File: src/rtl/img_pkg.sv
// img_pkg: shared types and constants for the image pattern generator.
//   ImgGenState   - generator FSM states
//   ImgMode*      - pixel pattern select encodings
//   clog2_min1    - counter width helper (never returns 0)
package img_pkg;

  typedef enum logic [2:0] {
    IDLE,
    FV_LEAD,
    LINE,
    LINE_GAP,
    FRAME_GAP
  } ImgGenState;

  localparam logic [1:0] ImgModeInvCount = 2'd0;
  localparam logic [1:0] ImgModeCount    = 2'd1;
  localparam logic [1:0] ImgModeChecker  = 2'd2;
  localparam logic [1:0] ImgModeConst    = 2'd3;

  // Bits needed to count 0..n-1, at least 1.
  function automatic int clog2_min1(input int n);
    return (n > 1) ? $clog2(n) : 1;
  endfunction

endpackage

File: src/rtl/img_px_pattern.sv
// img_px_pattern: combinational pixel value for the current pattern.
//   i_mode  - latched pattern select
//   i_px    - frame pixel counter
//   i_row   - low two bits of the row of the pixel being produced
//   i_col   - low two bits of the column of the pixel being produced
//   i_const - latched constant pixel value
//   o_pix   - pixel value
module img_px_pattern
  import img_pkg::*;
#(
  parameter int PixelWidth = 12
) (
  input  logic [1:0]            i_mode,
  input  logic [PixelWidth-1:0] i_px,
  input  logic [1:0]            i_row,
  input  logic [1:0]            i_col,
  input  logic [PixelWidth-1:0] i_const,
  output logic [PixelWidth-1:0] o_pix
);

  always_comb begin
    o_pix = '0;
    case (i_mode)
      ImgModeInvCount: o_pix = ~i_px;
      ImgModeCount:    o_pix = i_px;
      // Sparse grid: one bright pixel per 4x4 tile.
      ImgModeChecker:  o_pix = (i_row == 2'd0 && i_col == 2'd0) ? '1 : '0;
      ImgModeConst:    o_pix = i_const;
      default:         o_pix = '0;
    endcase
  end

endmodule

File: src/rtl/img_pattern_gen.sv
// img_pattern_gen: synthetic image sensor producing a frame/line-valid
// pixel stream with configurable geometry, blanking and test patterns.
//   clk         - clock, all outputs registered on rising edge
//   rst_        - asynchronous active-low reset
//   en          - run request, sampled in IDLE and on last frame-gap cycle
//   mode        - pattern select, latched at frame start
//   const_val   - constant pixel for mode 3, latched at frame start
//   img_d       - pixel data (0 while img_lv is low)
//   img_fv      - frame valid
//   img_lv      - line valid
//   busy        - generator not idle
//   frame_done  - one-cycle pulse with the falling edge of img_fv
//   frame_count - completed frames, wraps at 16 bits
module img_pattern_gen
  import img_pkg::*;
#(
  parameter int ImgWidth       = 256,
  parameter int ImgHeight      = 256,
  parameter int PixelWidth     = 12,
  parameter int FvLeadCycles   = 6,
  parameter int LineGapCycles  = 6,
  parameter int FrameGapCycles = 6
) (
  input  logic                  clk,
  input  logic                  rst_,
  input  logic                  en,
  input  logic [1:0]            mode,
  input  logic [PixelWidth-1:0] const_val,
  output logic [PixelWidth-1:0] img_d,
  output logic                  img_fv,
  output logic                  img_lv,
  output logic                  busy,
  output logic                  frame_done,
  output logic [15:0]           frame_count
);

  localparam int ColW   = clog2_min1(ImgWidth);
  localparam int RowW   = clog2_min1(ImgHeight);
  localparam int MaxA   = (FvLeadCycles > ImgWidth) ? FvLeadCycles : ImgWidth;
  localparam int MaxB   = (LineGapCycles > FrameGapCycles) ? LineGapCycles : FrameGapCycles;
  localparam int CntMax = (MaxA > MaxB) ? MaxA : MaxB;
  // One down-counter shared by every timed phase; holds phase length - 1.
  localparam int CntW   = clog2_min1(CntMax);

  ImgGenState            r_state, w_state_nxt;
  logic [CntW-1:0]       r_cnt, w_cnt_nxt;
  logic [PixelWidth-1:0] r_px, w_px_nxt;
  logic [RowW-1:0]       r_row, w_row_nxt;
  logic [ColW-1:0]       r_col, w_col_nxt;
  logic [1:0]            r_mode, w_mode_nxt;
  logic [PixelWidth-1:0] r_const, w_const_nxt;
  logic [PixelWidth-1:0] r_d, w_d_nxt;
  logic                  r_fv, w_fv_nxt;
  logic                  r_lv, w_lv_nxt;
  logic                  r_busy, w_busy_nxt;
  logic                  r_done, w_done_nxt;
  logic [15:0]           r_fcnt, w_fcnt_nxt;

  logic                  w_start;
  logic                  w_emit;
  logic [RowW-1:0]       w_pat_row;
  logic [PixelWidth-1:0] w_pix;

  // Leaving LINE_GAP into the next line emits that line's first pixel,
  // so the pattern must see the row it is about to become.
  assign w_pat_row = (r_state == LINE_GAP) ? r_row + RowW'(1) : r_row;

  img_px_pattern #(.PixelWidth(PixelWidth)) u_pat (
    .i_mode  (r_mode),
    .i_px    (r_px),
    .i_row   (2'(w_pat_row)),
    .i_col   (2'(r_col)),
    .i_const (r_const),
    .o_pix   (w_pix)
  );

  always_comb begin
    w_state_nxt = r_state;
    w_cnt_nxt   = r_cnt;
    w_px_nxt    = r_px;
    w_row_nxt   = r_row;
    w_col_nxt   = r_col;
    w_mode_nxt  = r_mode;
    w_const_nxt = r_const;
    w_fv_nxt    = r_fv;
    w_lv_nxt    = 1'b0;
    w_d_nxt     = '0;
    w_done_nxt  = 1'b0;
    w_fcnt_nxt  = r_fcnt;
    w_start     = 1'b0;
    w_emit      = 1'b0;

    case (r_state)
      IDLE: w_start = en;
      FV_LEAD: begin
        if (r_cnt == '0) begin
          w_emit      = 1'b1;
          w_state_nxt = LINE;
          w_cnt_nxt   = CntW'(ImgWidth - 1);
        end else begin
          w_cnt_nxt = r_cnt - CntW'(1);
        end
      end
      LINE: begin
        if (r_cnt == '0) begin
          w_state_nxt = LINE_GAP;
          w_cnt_nxt   = CntW'(LineGapCycles - 1);
          w_col_nxt   = '0;
        end else begin
          w_emit    = 1'b1;
          w_cnt_nxt = r_cnt - CntW'(1);
        end
      end
      LINE_GAP: begin
        if (r_cnt != '0) begin
          w_cnt_nxt = r_cnt - CntW'(1);
        end else if (r_row < RowW'(ImgHeight - 1)) begin
          w_row_nxt   = r_row + RowW'(1);
          w_emit      = 1'b1;
          w_state_nxt = LINE;
          w_cnt_nxt   = CntW'(ImgWidth - 1);
        end else begin
          w_state_nxt = FRAME_GAP;
          w_cnt_nxt   = CntW'(FrameGapCycles - 1);
          w_fv_nxt    = 1'b0;
          w_done_nxt  = 1'b1;
          w_fcnt_nxt  = r_fcnt + 16'd1;
        end
      end
      FRAME_GAP: begin
        if (r_cnt != '0) w_cnt_nxt = r_cnt - CntW'(1);
        else if (en)     w_start = 1'b1;
        else             w_state_nxt = IDLE;
      end
      default: w_state_nxt = IDLE;
    endcase

    if (w_emit) begin
      w_lv_nxt  = 1'b1;
      w_d_nxt   = w_pix;
      w_px_nxt  = r_px + PixelWidth'(1);
      w_col_nxt = r_col + ColW'(1);
    end

    // Frame start: settings are captured here and held for the whole frame.
    if (w_start) begin
      w_state_nxt = FV_LEAD;
      w_cnt_nxt   = CntW'(FvLeadCycles - 1);
      w_fv_nxt    = 1'b1;
      w_mode_nxt  = mode;
      w_const_nxt = const_val;
      w_px_nxt    = '0;
      w_row_nxt   = '0;
      w_col_nxt   = '0;
    end

    w_busy_nxt = (w_state_nxt != IDLE);
  end

  always_ff @(posedge clk or negedge rst_) begin
    if (!rst_) begin
      r_state <= IDLE;
      r_cnt   <= '0;
      r_px    <= '0;
      r_row   <= '0;
      r_col   <= '0;
      r_mode  <= '0;
      r_const <= '0;
      r_d     <= '0;
      r_fv    <= 1'b0;
      r_lv    <= 1'b0;
      r_busy  <= 1'b0;
      r_done  <= 1'b0;
      r_fcnt  <= '0;
    end else begin
      r_state <= w_state_nxt;
      r_cnt   <= w_cnt_nxt;
      r_px    <= w_px_nxt;
      r_row   <= w_row_nxt;
      r_col   <= w_col_nxt;
      r_mode  <= w_mode_nxt;
      r_const <= w_const_nxt;
      r_d     <= w_d_nxt;
      r_fv    <= w_fv_nxt;
      r_lv    <= w_lv_nxt;
      r_busy  <= w_busy_nxt;
      r_done  <= w_done_nxt;
      r_fcnt  <= w_fcnt_nxt;
    end
  end

  assign img_d       = r_d;
  assign img_fv      = r_fv;
  assign img_lv      = r_lv;
  assign busy        = r_busy;
  assign frame_done  = r_done;
  assign frame_count = r_fcnt;

endmodule

File: config.mk
export PLATFORM = ihp-sg13g2
export DESIGN_NAME = img_pattern_gen
export DESIGN_NICKNAME = d
export VERILOG_FILES = /design/src/rtl/img_pkg.sv /design/src/rtl/img_px_pattern.sv /design/src/rtl/img_pattern_gen.sv
export SDC_FILE = /design/constraint.sdc
export NUM_CORES = 1
export LEC_CHECK = 0
export BUFFER_PORTS_ARGS = -buffer_cell sg13g2_buf_2
export CAP_MARGIN = 10
export CORE_MARGIN = 22
export CORE_UTILIZATION = 58
export CTS_CLUSTER_SIZE = 5
export DETAILED_ROUTE_END_ITERATION = 12
export PLACE_DENSITY = 0.82
export SLEW_MARGIN = 15
export SYNTH_ARGS = -nofsm -noshare
export SYNTH_HDL_FRONTEND = slang
export SYNTH_SLANG_ARGS = --single-unit
File: constraint.sdc
create_clock -name clk -period 1.4 [get_ports clk]
set_input_delay 0.07 -clock clk [delete_from_list [all_inputs] [get_ports clk]]
set_output_delay 0.07 -clock clk [all_outputs]
set_load 0.01 [all_outputs]
After elaboration in Yosys (flattened, before gate mapping):

Index checks and enable logic that the tools add are counted.

* flip-flop bits (word level): 85
* bits of input ports: 17
* output and inout port bits: 32

* add/subtract/negate cells: 5
* $lt $le $gt $ge: 1
* eq/ne operators: 10
* muxes and demuxes: 45
* bitwise logic cells: 3
* reductions and logical operators: 19

Operators by type and width (count)
* $mux 8: 14
* $mux 12: 4
* $pmux 12 s4: 1
* $pmux 8 s4: 1
* $mux 3: 7
* $add 16x1->16 const B: 1
* $add 8x1->8 const B: 2
* $pmux 3 s5: 1
* $mux 1: 14
* $add 12x1->12 const B: 1
* $not 12->12: 1
* $reduce_and 3->1: 3
* $reduce_bool 3->1: 3
* $logic_not 8->1: 1
* $lt 8x8->1 const B: 1
* $reduce_bool 8->1: 1
* $sub 8x1->8 const B: 1
* $eq 3x2->1 const B: 2
* $logic_not 2->1: 3
* $reduce_bool 2->1: 3
* $reduce_bool 5->1: 1
* $eq 2x2->1 const B: 2
* $ne 2x2->1 const B: 2
* $reduce_and 2->1: 2
* 10 further kinds: 11

Depth between registers and ports, before layout:

Gate-level depths: netlist (run 1).

* depth after elaboration: 7
* gate-level depth with buffers: 8
* mapped depth without buffers: 6

Modules after synthesis:

Synthesis (run 1) repeated with hierarchy kept, for this count alone.

* cells, all modules: 398
* area, all modules: 7173.9 sq um

By module, submodules not included
* img_pattern_gen: times used 1, cells each 343, area each 6607.8 sq um, sequential area each 3870.1 sq um
* img_px_pattern: times used 1, cells each 55, area each 566.1 sq um, sequential area each 0.0 sq um

Worst setup path after synthesis (run 1):

No wires, ideal clock.

* path type: register to register
* from: register r_cnt[0]
* to: register r_const[1]
* library setup time: 122 ps
* arrival time: 1207 ps
* required time: 1278 ps
* path slack: 71 ps
* stages on the path, launching flop included: 8
* clock period less this slack: 1329 ps
* cell sequence: dfrbpq_1 > or4_1 > buf_4 > o21ai_1 > and2_1 > buf_8 > buf_16 > mux2_1

* longest elaborated chain between the ends: 3

RTL lines
* start, declared: line img_pattern_gen.sv:46 `logic [CntW-1:0] r_cnt, w_cnt_nxt;`
* start signal, assigned: line img_pattern_gen.sv:177 `r_cnt <= w_cnt_nxt;`
* $reduce_bool 8->1: line img_pattern_gen.sv:131 `if (r_cnt != '0) w_cnt_nxt = r_cnt - CntW'(1);`
* $mux 1: line img_pattern_gen.sv:131
* $pmux 1 s2: line img_pattern_gen.sv:93 `case (r_state)`
* end signal, assigned: line img_pattern_gen.sv:182 `r_const <= w_const_nxt;`
* end, declared: line img_pattern_gen.sv:51 `logic [PixelWidth-1:0] r_const, w_const_nxt;`

Every way passes these cells.
A chain may end at the register's enable or synchronous reset.

Worst setup path after layout (run 1):

* from: register r_row[3]
* to: register r_px[11]

* longest elaborated chain between the ends: 5

RTL lines
* start, declared: line img_pattern_gen.sv:48 `logic [RowW-1:0] r_row, w_row_nxt;`
* start signal, assigned: line img_pattern_gen.sv:179 `r_row <= w_row_nxt;`
* $lt 8x8->1: line img_pattern_gen.sv:117 `end else if (r_row < RowW'(ImgHeight - 1)) begin`
* $mux 1: line img_pattern_gen.sv:117
* $mux 1: line img_pattern_gen.sv:115 `if (r_cnt != '0) begin`
* $pmux 1 s3: line img_pattern_gen.sv:93
* $reduce_bool 2->1 (no source line)
* end signal, assigned: line img_pattern_gen.sv:178 `r_px <= w_px_nxt;`
* end, declared: line img_pattern_gen.sv:47 `logic [PixelWidth-1:0] r_px, w_px_nxt;`

Every way passes these cells.

==> results of run 1 <==
==> sequential cells by signal (all words and copies together), names as in the netlist <==
register and cells:
img_fv 1, busy 1, r_row 8, img_d 12, img_lv 1, r_state 3, r_mode 2, frame_done 1
r_col 2, r_const 12, frame_count 16, r_cnt 8, r_px 12
==> through the flow <==
stage | hold WS [ns] | power (mW)
2_1_floorplan | 0.165 | 2.97
5_1_grt | 0.0692 | 4.55
6_report | 0.0537 | 4.43
3_3_place_gp | 0.245 | 3.02
3_5_place_dp | 0.248 | 3.02
4_1_cts | 0.0452 | 4.46
==> layout make-up <==
type	count	area [um2]	share of cell area
clock buffer	17	392	0.0467
clock inverter	1	5.44	0.000649
inverter	20	111	0.0132
multi-input combinational	260	2860	0.340
sequential	79	3870	0.461
timing repair buffer	117	1160	0.138
==> synth_stat cells (3+ instances only) <==
cell / number
or3_1: 9
a21oi_1: 31
and4_1: 5
dfrbpq_1: 79
xnor2_1: 28
nand2b_1: 5
o21ai_1: 27
xor2_1: 8
nor2_1: 18
inv_1: 19
a22oi_1: 17
nor4_2: 3
buf_1: 9
and3_1: 4
nand4_1: 13
nand3_1: 11
nor3_1: 13
buf_2: 7
mux2_1: 16
and2_1: 14
nor4_1: 7
nand2_1: 18
nor2b_1: 4
==> worst max-delay path: stages (launching register included) <==
cell and delay [ns]:
dfrbpq_1 0.23, and3_2 0.18, nand4_1 0.16, a22oi_1 0.26, buf_2 0.18, o21ai_1 0.11
a21oi_1 0.09
==> worst min path at each step <==
stage	start	endpoint
final	en	r_state[0]$_DFF_PN0_
after global routing	en	r_state[0]$_DFF_PN0_
after CTS	en	r_state[0]$_DFF_PN0_
after detailed placement	mode[1]	r_mode[1]$_DFFE_PN0P_
after global placement	mode[1]	r_mode[1]$_DFFE_PN0P_
after floorplan	rst_	busy$_DFF_PN0_
==> logic make-up after synthesis <==
| family | synth area share |
|---|---|
| flops | 0.545 |
| mux | 0.0409 |
| compound gates | 0.106 |
| simple gates | 0.181 |
| xor+xnor | 0.0736 |
| buf+inv | 0.0539 |
==> power by group through the flow <==
stage | Clock [mW] | Sequential (mW) | Combinational, mW
CTS | 1.44 | 2.93 | 0.0827
global route | 1.53 | 2.93 | 0.0889
finish | 1.42 | 2.94 | 0.0819
global placement | 0 | 2.96 | 0.0557
detailed placement | 0 | 2.96 | 0.0571
floorplan | 0 | 2.97 | 0.00130
==> layer usage <==
layer / GRT usage / vias up
Metal5: 0 / -
Metal4: 0.00290 / 5
Metal3: 0.111 / 88
Metal2: 0.189 / 1454
Metal1: - / 1630
==> placed cells by master, fill, tap and decap left out, drive strengths merged, types with 10 or more instances in the layout <==
cell,count
inv,21
xnor2,28
nand4,13
a22oi,17
nand3,11
buf,119
nor3,13
nor2,19
and2,14
o21ai,27
dlygate4sd3,15
a21oi,31
nor4,10
dfrbpq,79
mux2,16
nand2,20
==> what timing repair did <==
action	in CTS	in global routing
setup endpoints to repair	0	43
endpoints found under the hold margin	18	0
setup buffers	0	4
gates resized for setup	0	11
hold buffers	15	0
==> summary.md, run 1 <==
| Metric | Value |
|---|---|
| Status | `complete, but fails checks` |
| Failing checks | `fanout limit` |
| I/O Pins | `between 40 and 50` |
| Initial core utilization | `0.587` |
| Clock Latency Late Sink | `0.33 ns` |
| Max Freq | `about 740 MHz` |
| Vias per cell | `6.43` |
| Hold Path Depth | `4` |
| Hpwl dp | `9170 um` |
| Wl on Metal2 | `6650 um` |
| Crit path from | `r_row[3]$_DFFE_PN0P_` |
| Seq/Total Area, Yosys | `0.545` |
| #FFs+latches synth | `about 80` |
| Number of fillers in the final layout | `547` |
| Placed Instance Area | `7690 um2` |
| Via count | `3177` |
| Number of port buffers | `between 40 and 50` |
| VDD IR max | `6.23 mV` |
| Clk sinks | `approximately 80` |
| Grt ovf | `0` |
| Largest net degree at the start of global routing | `17` |
| Rel. slew slack | `0.883` |
| Placed Cells | `457` |
| Slew @ Worst Pin | `~0.3 ns` |
| N_diodes | `0` |
| # Taps | `0` |
| Switching part of the total power | `0.133` |
| Clock power frac | `0.319` |
| PwrDens | `~530 nW/um2` |
| Fin crit period | `1.35 ns` |
| Leak Pwr | `289 nW` |
| Finish-stage setup viols | `0` |
| Core Region | `~12000 um2` |
| Area leader, netlist | `dfrbpq_1` |
| Yosys synthesis warning count | `1` |
| Max clock buf depth | `2` |
| Internal power | `between 3 and 4 mW` |
| Critical path class | `reg -> reg` |
| Core Rows | `29` |
| Synthesized net count | `397` |
| WP data required | `~1.6 ns` |
| Die Wd | `between 150 and 200 um` |
| Post-Syn Area | `7100 um2` |
| Cells after Synth | `between 300 and 400` |
| Die span in y | `155 um` |
| Critical Path End Type | `flop` |
| Worst r2r src | `r_row[3]$_DFFE_PN0P_` |
| Global-route wire length before repair | `19800 um` |
| Hold Path Class | `in -> reg` |
| Antenna-violating nets left | `0` |
| R2r setup slk | `~0.055 ns` |
| Post-synth top area share | `0.545` |
| R2r endpoint | `r_px[11]$_DFFE_PN0P_` |
| Syn avg cell area | `18.7 um2` |
| Max-fanout violation count | `1` |
| Metal4 routed WL | `531 um` |
| Initial antenna violation count | `0` |
| Cell area after layout | `8390 um2` |
| Area grow syn2layout | `18.2%` |
| Clk root buf | `buf_4` |
| Number of global-route vias before repair | `3223` |
| Crit path DAT | `1.55 ns` |
| Sequential group share of total power | `0.662` |
| Largest cells by area after synthesis | `dfrbpq_1, xnor2_1, mux2_1` |
| TritonCTS Buffers | `17` |
| Die ar. | `roughly 24000 um2` |
| Drt total wl | `12500 um` |
| Tcrit/Tclk final | `0.961` |
| Gate power share | `0.018` |
| Final worst slack | `0.0549 ns` |
| Non-filler cells, final | `494` |
| Netlist cell types | `33` |
| Setup crit start kind | `flop` |
| Fin Setup TNS | `0 ns` |
| Main synth FF type | `dfrbpq_1` |
| Tot GR Track Use | `0.0731` |
| Top layer in use | `Metal5` |
| Post-layout util | `0.693` |
| Hold Vio Cnt, Final | `0` |
| TritonCTS clock tree | `built` |
| DRT iter0 DRCs | `174` |
| Metal3 routed WL | `5260 um` |
| Clk slew on worst S/H paths | `around 0.030 ns` |
| Psw | `0.592 mW` |
| DRC | `0` |
| CP endpoint | `r_px[11]$_DFFE_PN0P_` |
| WL per Instance | `25.3 um` |
| Share of layout cells above drive strength 1 | `0.186` |
| Total of max-cap violations | `0` |
| Detailed Routing Iterations Pass 1 | `4` |
| Max Slew Vio Count | `0` |
| CP Max Fanout | `7` |
| Post-place setup slack | `0.0403 ns` |
| Final nets | `512` |
| Htree depth | `4` |
| Final setup skew | `0.00392 ns` |
| Routability cong. | `0.504` |
| Worst reg-to-reg path cell count | `6` |
Note: power is estimated with default switching activity, not from simulation.
==> run 2: changes to the inputs <==
--- a/config.mk
+++ b/config.mk
@@ -11,7 +11,7 @@
 export CORE_UTILIZATION = 58
 export CTS_CLUSTER_SIZE = 5
 export DETAILED_ROUTE_END_ITERATION = 12
-export PLACE_DENSITY = 0.82
+export PLACE_DENSITY = 0.9
 export SLEW_MARGIN = 15
 export SYNTH_ARGS = -nofsm -noshare
 export SYNTH_HDL_FRONTEND = slang
==> run 2 against run 1 <==
  * The run still ends with fanout limit unresolved
  * First-iteration DRC count up 53%
  * Fmax down 0.77%
  * Sequential power about the same
  * Global-route usage up 0.52 points
  * Register-to-register slack about the same
  * Final area about the same
  * Critical path depth unchanged
  * Hold slack better by 0.038 ns
  * Utilization about the same
  * Clock-buffer cell count unchanged
  * Clock power about the same
  * Critical endpoint is now frame_count[11]$_DFFE_PN0P_
  * Largest cell class unchanged
==> summary.md, run 2 (same netlist as run 1, synthesis figures left out) <==
| Metric | Value |
|---|---|
| DRT iter0 DRCs | `~270` |
| Rel. slew slack | `0.868` |
| Global-route wire length before repair | `21300 um` |
| Clock Latency Late Sink | `between 0.3 and 0.4 ns` |
| VDD IR max | `5.24 mV` |
| Fin crit period | `1.36 ns` |
| Metal3 routed WL | `5380 um` |
| Max Slew Vio Count | `0` |
| Metal4 routed WL | `approximately 800 um` |
| Antenna-violating nets left | `0` |
| Total of max-cap violations | `0` |
| WP data required | `1.60 ns` |
| Pwr Total | `4.43 mW` |
| Crit path DAT | `1.56 ns` |
| Leak Pwr | `300 nW` |
| Max-fanout violation count | `1` |
| Status | `complete, but fails checks` |
| PwrDens | `528 nW/um2` |
| Vias per cell | `6.78` |
| Die span in y | `155 um` |
| Area grow syn2layout | `18.2%` |
| I/O Pins | `49` |
| Final setup skew | `approximately 0.0076 ns` |
| Most frequent cells in the layout | `dfrbpq_1, buf_2, buf_1` |
| Tot GR Track Use | `0.0783` |
| Htree depth | `4` |
| Failing checks | `fanout limit` |
| # Taps | `0` |
| Die ar. | `23900 um2` |
| Die Wd | `155 um` |
| DRC | `0` |
| Critical path class | `reg -> reg` |
| Hold Path Class | `in -> reg` |
| Initial core utilization | `0.587` |
| Wl on Metal2 | `7220 um` |
| RSZ-0062 raised after global routing | `false` |
| Max Freq | `738 MHz` |
| Core Rows | `29` |
| Grt ovf | `0` |
| Fin Hold WS | `0.0917 ns` |
| CP Max Fanout | `8` |
| Initial antenna violation count | `0` |
| Clk sinks | `79` |
| Critical Path End Type | `flop` |
| Clk root buf | `buf_4` |
| Max reg flops | `16` |
| Detailed Routing Iterations Pass 1 | `4` |
| Setup crit start kind | `flop` |
| Slew @ Worst Pin | `0.330 ns` |
| Most common cell after layout, fill and taps aside | `dfrbpq_1` |
| Hpwl dp | `9600 um` |
| Hold Vio Cnt, Final | `0` |
| WL per Instance | `27.2 um` |
| Finish-stage setup viols | `0` |
| Tcrit/Tclk final | `0.968` |
| N_diodes | `0` |
| Via count | `~3300` |
| Share of layout cells above drive strength 1 | `0.192` |
| TritonCTS clock tree | `built` |
| Final nets | `512` |
| Largest net degree at the start of global routing | `17` |
| Number of global-route vias before repair | `3274` |
| Routability cong. | `0.490` |
| Core Region | `12100 um2` |
| Drt total wl | `13400 um` |
| Clk slew on worst S/H paths | `around 0.030 ns` |
| Max clock buf depth | `2` |
| Number of port buffers | `48` |
| TritonCTS Buffers | `17` |
-- run 2: cell types whose count changed in the layout (fill, tap and decap cells not counted), moves of 2 or more --
| cell | previous run | this run |
|---|---|---|
| buf_8 | 19 | 17 |
| nor4_2 | 3 | 6 |
| buf_2 | 59 | 62 |
| nor4_1 | 7 | 4 |
-- run 2: worst paths after layout --
check | to | cells past startpoint | from | slack [ns]
worst min register to register | frame_count[15]$_DFFE_PN0P_ | 1 | frame_count[15]$_DFFE_PN0P_ | 0.29
worst max register to register | frame_count[11]$_DFFE_PN0P_ | 6 | r_cnt[0]$_DFFE_PN0P_ | 0.04
worst min-delay path | r_state[0]$_DFF_PN0_ | 4 | en | 0.09
worst max-delay path | frame_count[11]$_DFFE_PN0P_ | 6 | r_cnt[0]$_DFFE_PN0P_ | 0.04
min in group asynchronous | r_cnt[7]$_DFFE_PN0P_ | 2 | rst_ | 0.33
max in group asynchronous | frame_count[3]$_DFFE_PN0P_ | 4 | rst_ | 0.56
-- run 2: cell type report --
class | count | area [um2]
Sequential cell | 79 | 3870
Clock buffer | 17 | 392
Fill cell | 494 | 3710
Timing Repair Buffer | 117 | 1130
Inverter | 20 | 111
Clock inverter | 1 | 5.44
Multi-Input combinational cell | 260 | 2890
-- run 2: layer usage --
| metal | vias up | global-route usage | share of wire |
|---|---|---|---|
| Metal1 | 1637 | - | - |
| Metal2 | 1570 | 0.211 | 0.54 |
| Metal3 | 140 | 0.111 | 0.40 |
| Metal4 | 2 | 0.00426 | 0.059 |
| Metal5 | - | 0 | 0.00097 |
-- run 2: stage by stage --
step | utilization | cell area [um2] | std cells | setup slack, ns | setup TNS [ns]
detailed placement | 0.632 | 7650 | 455 | -0.0150 | -0.0150
CTS | 0.687 | 8310 | 488 | 0.0379 | 0
finish | 0.694 | 8400 | 494 | 0.0445 | 0
global route | 0.694 | 8400 | 494 | 0.00457 | 0
floorplan | - | 7100 | 380 | 0.0709 | 0
global placement | 0.632 | 7650 | 455 | 0.0818 | 0
-- run 2: repair_timing --
action                                  4_1_cts  5_1_grt
setup buffers                                 0        6
pin swaps                                     0        3
endpoints found under the setup margin        2       24
hold endpoints to repair                     15        0
gates resized for setup                       2        9
hold buffers                                 15        0
-- run 2: worst max-delay path, stage by stage, from the launching register on --
cell and delay, ns:
dfrbpq_1 0.22, or4_1 0.28, nor2_2 0.13, nand4_1 0.12, buf_2 0.15, nor4_1 0.19
xor2_1 0.14
-- run 2: power breakdown --
part	switching, mW	internal, mW
sequential	0	2.93
combinational	0.0386	0.0409
clock	0.553	0.861
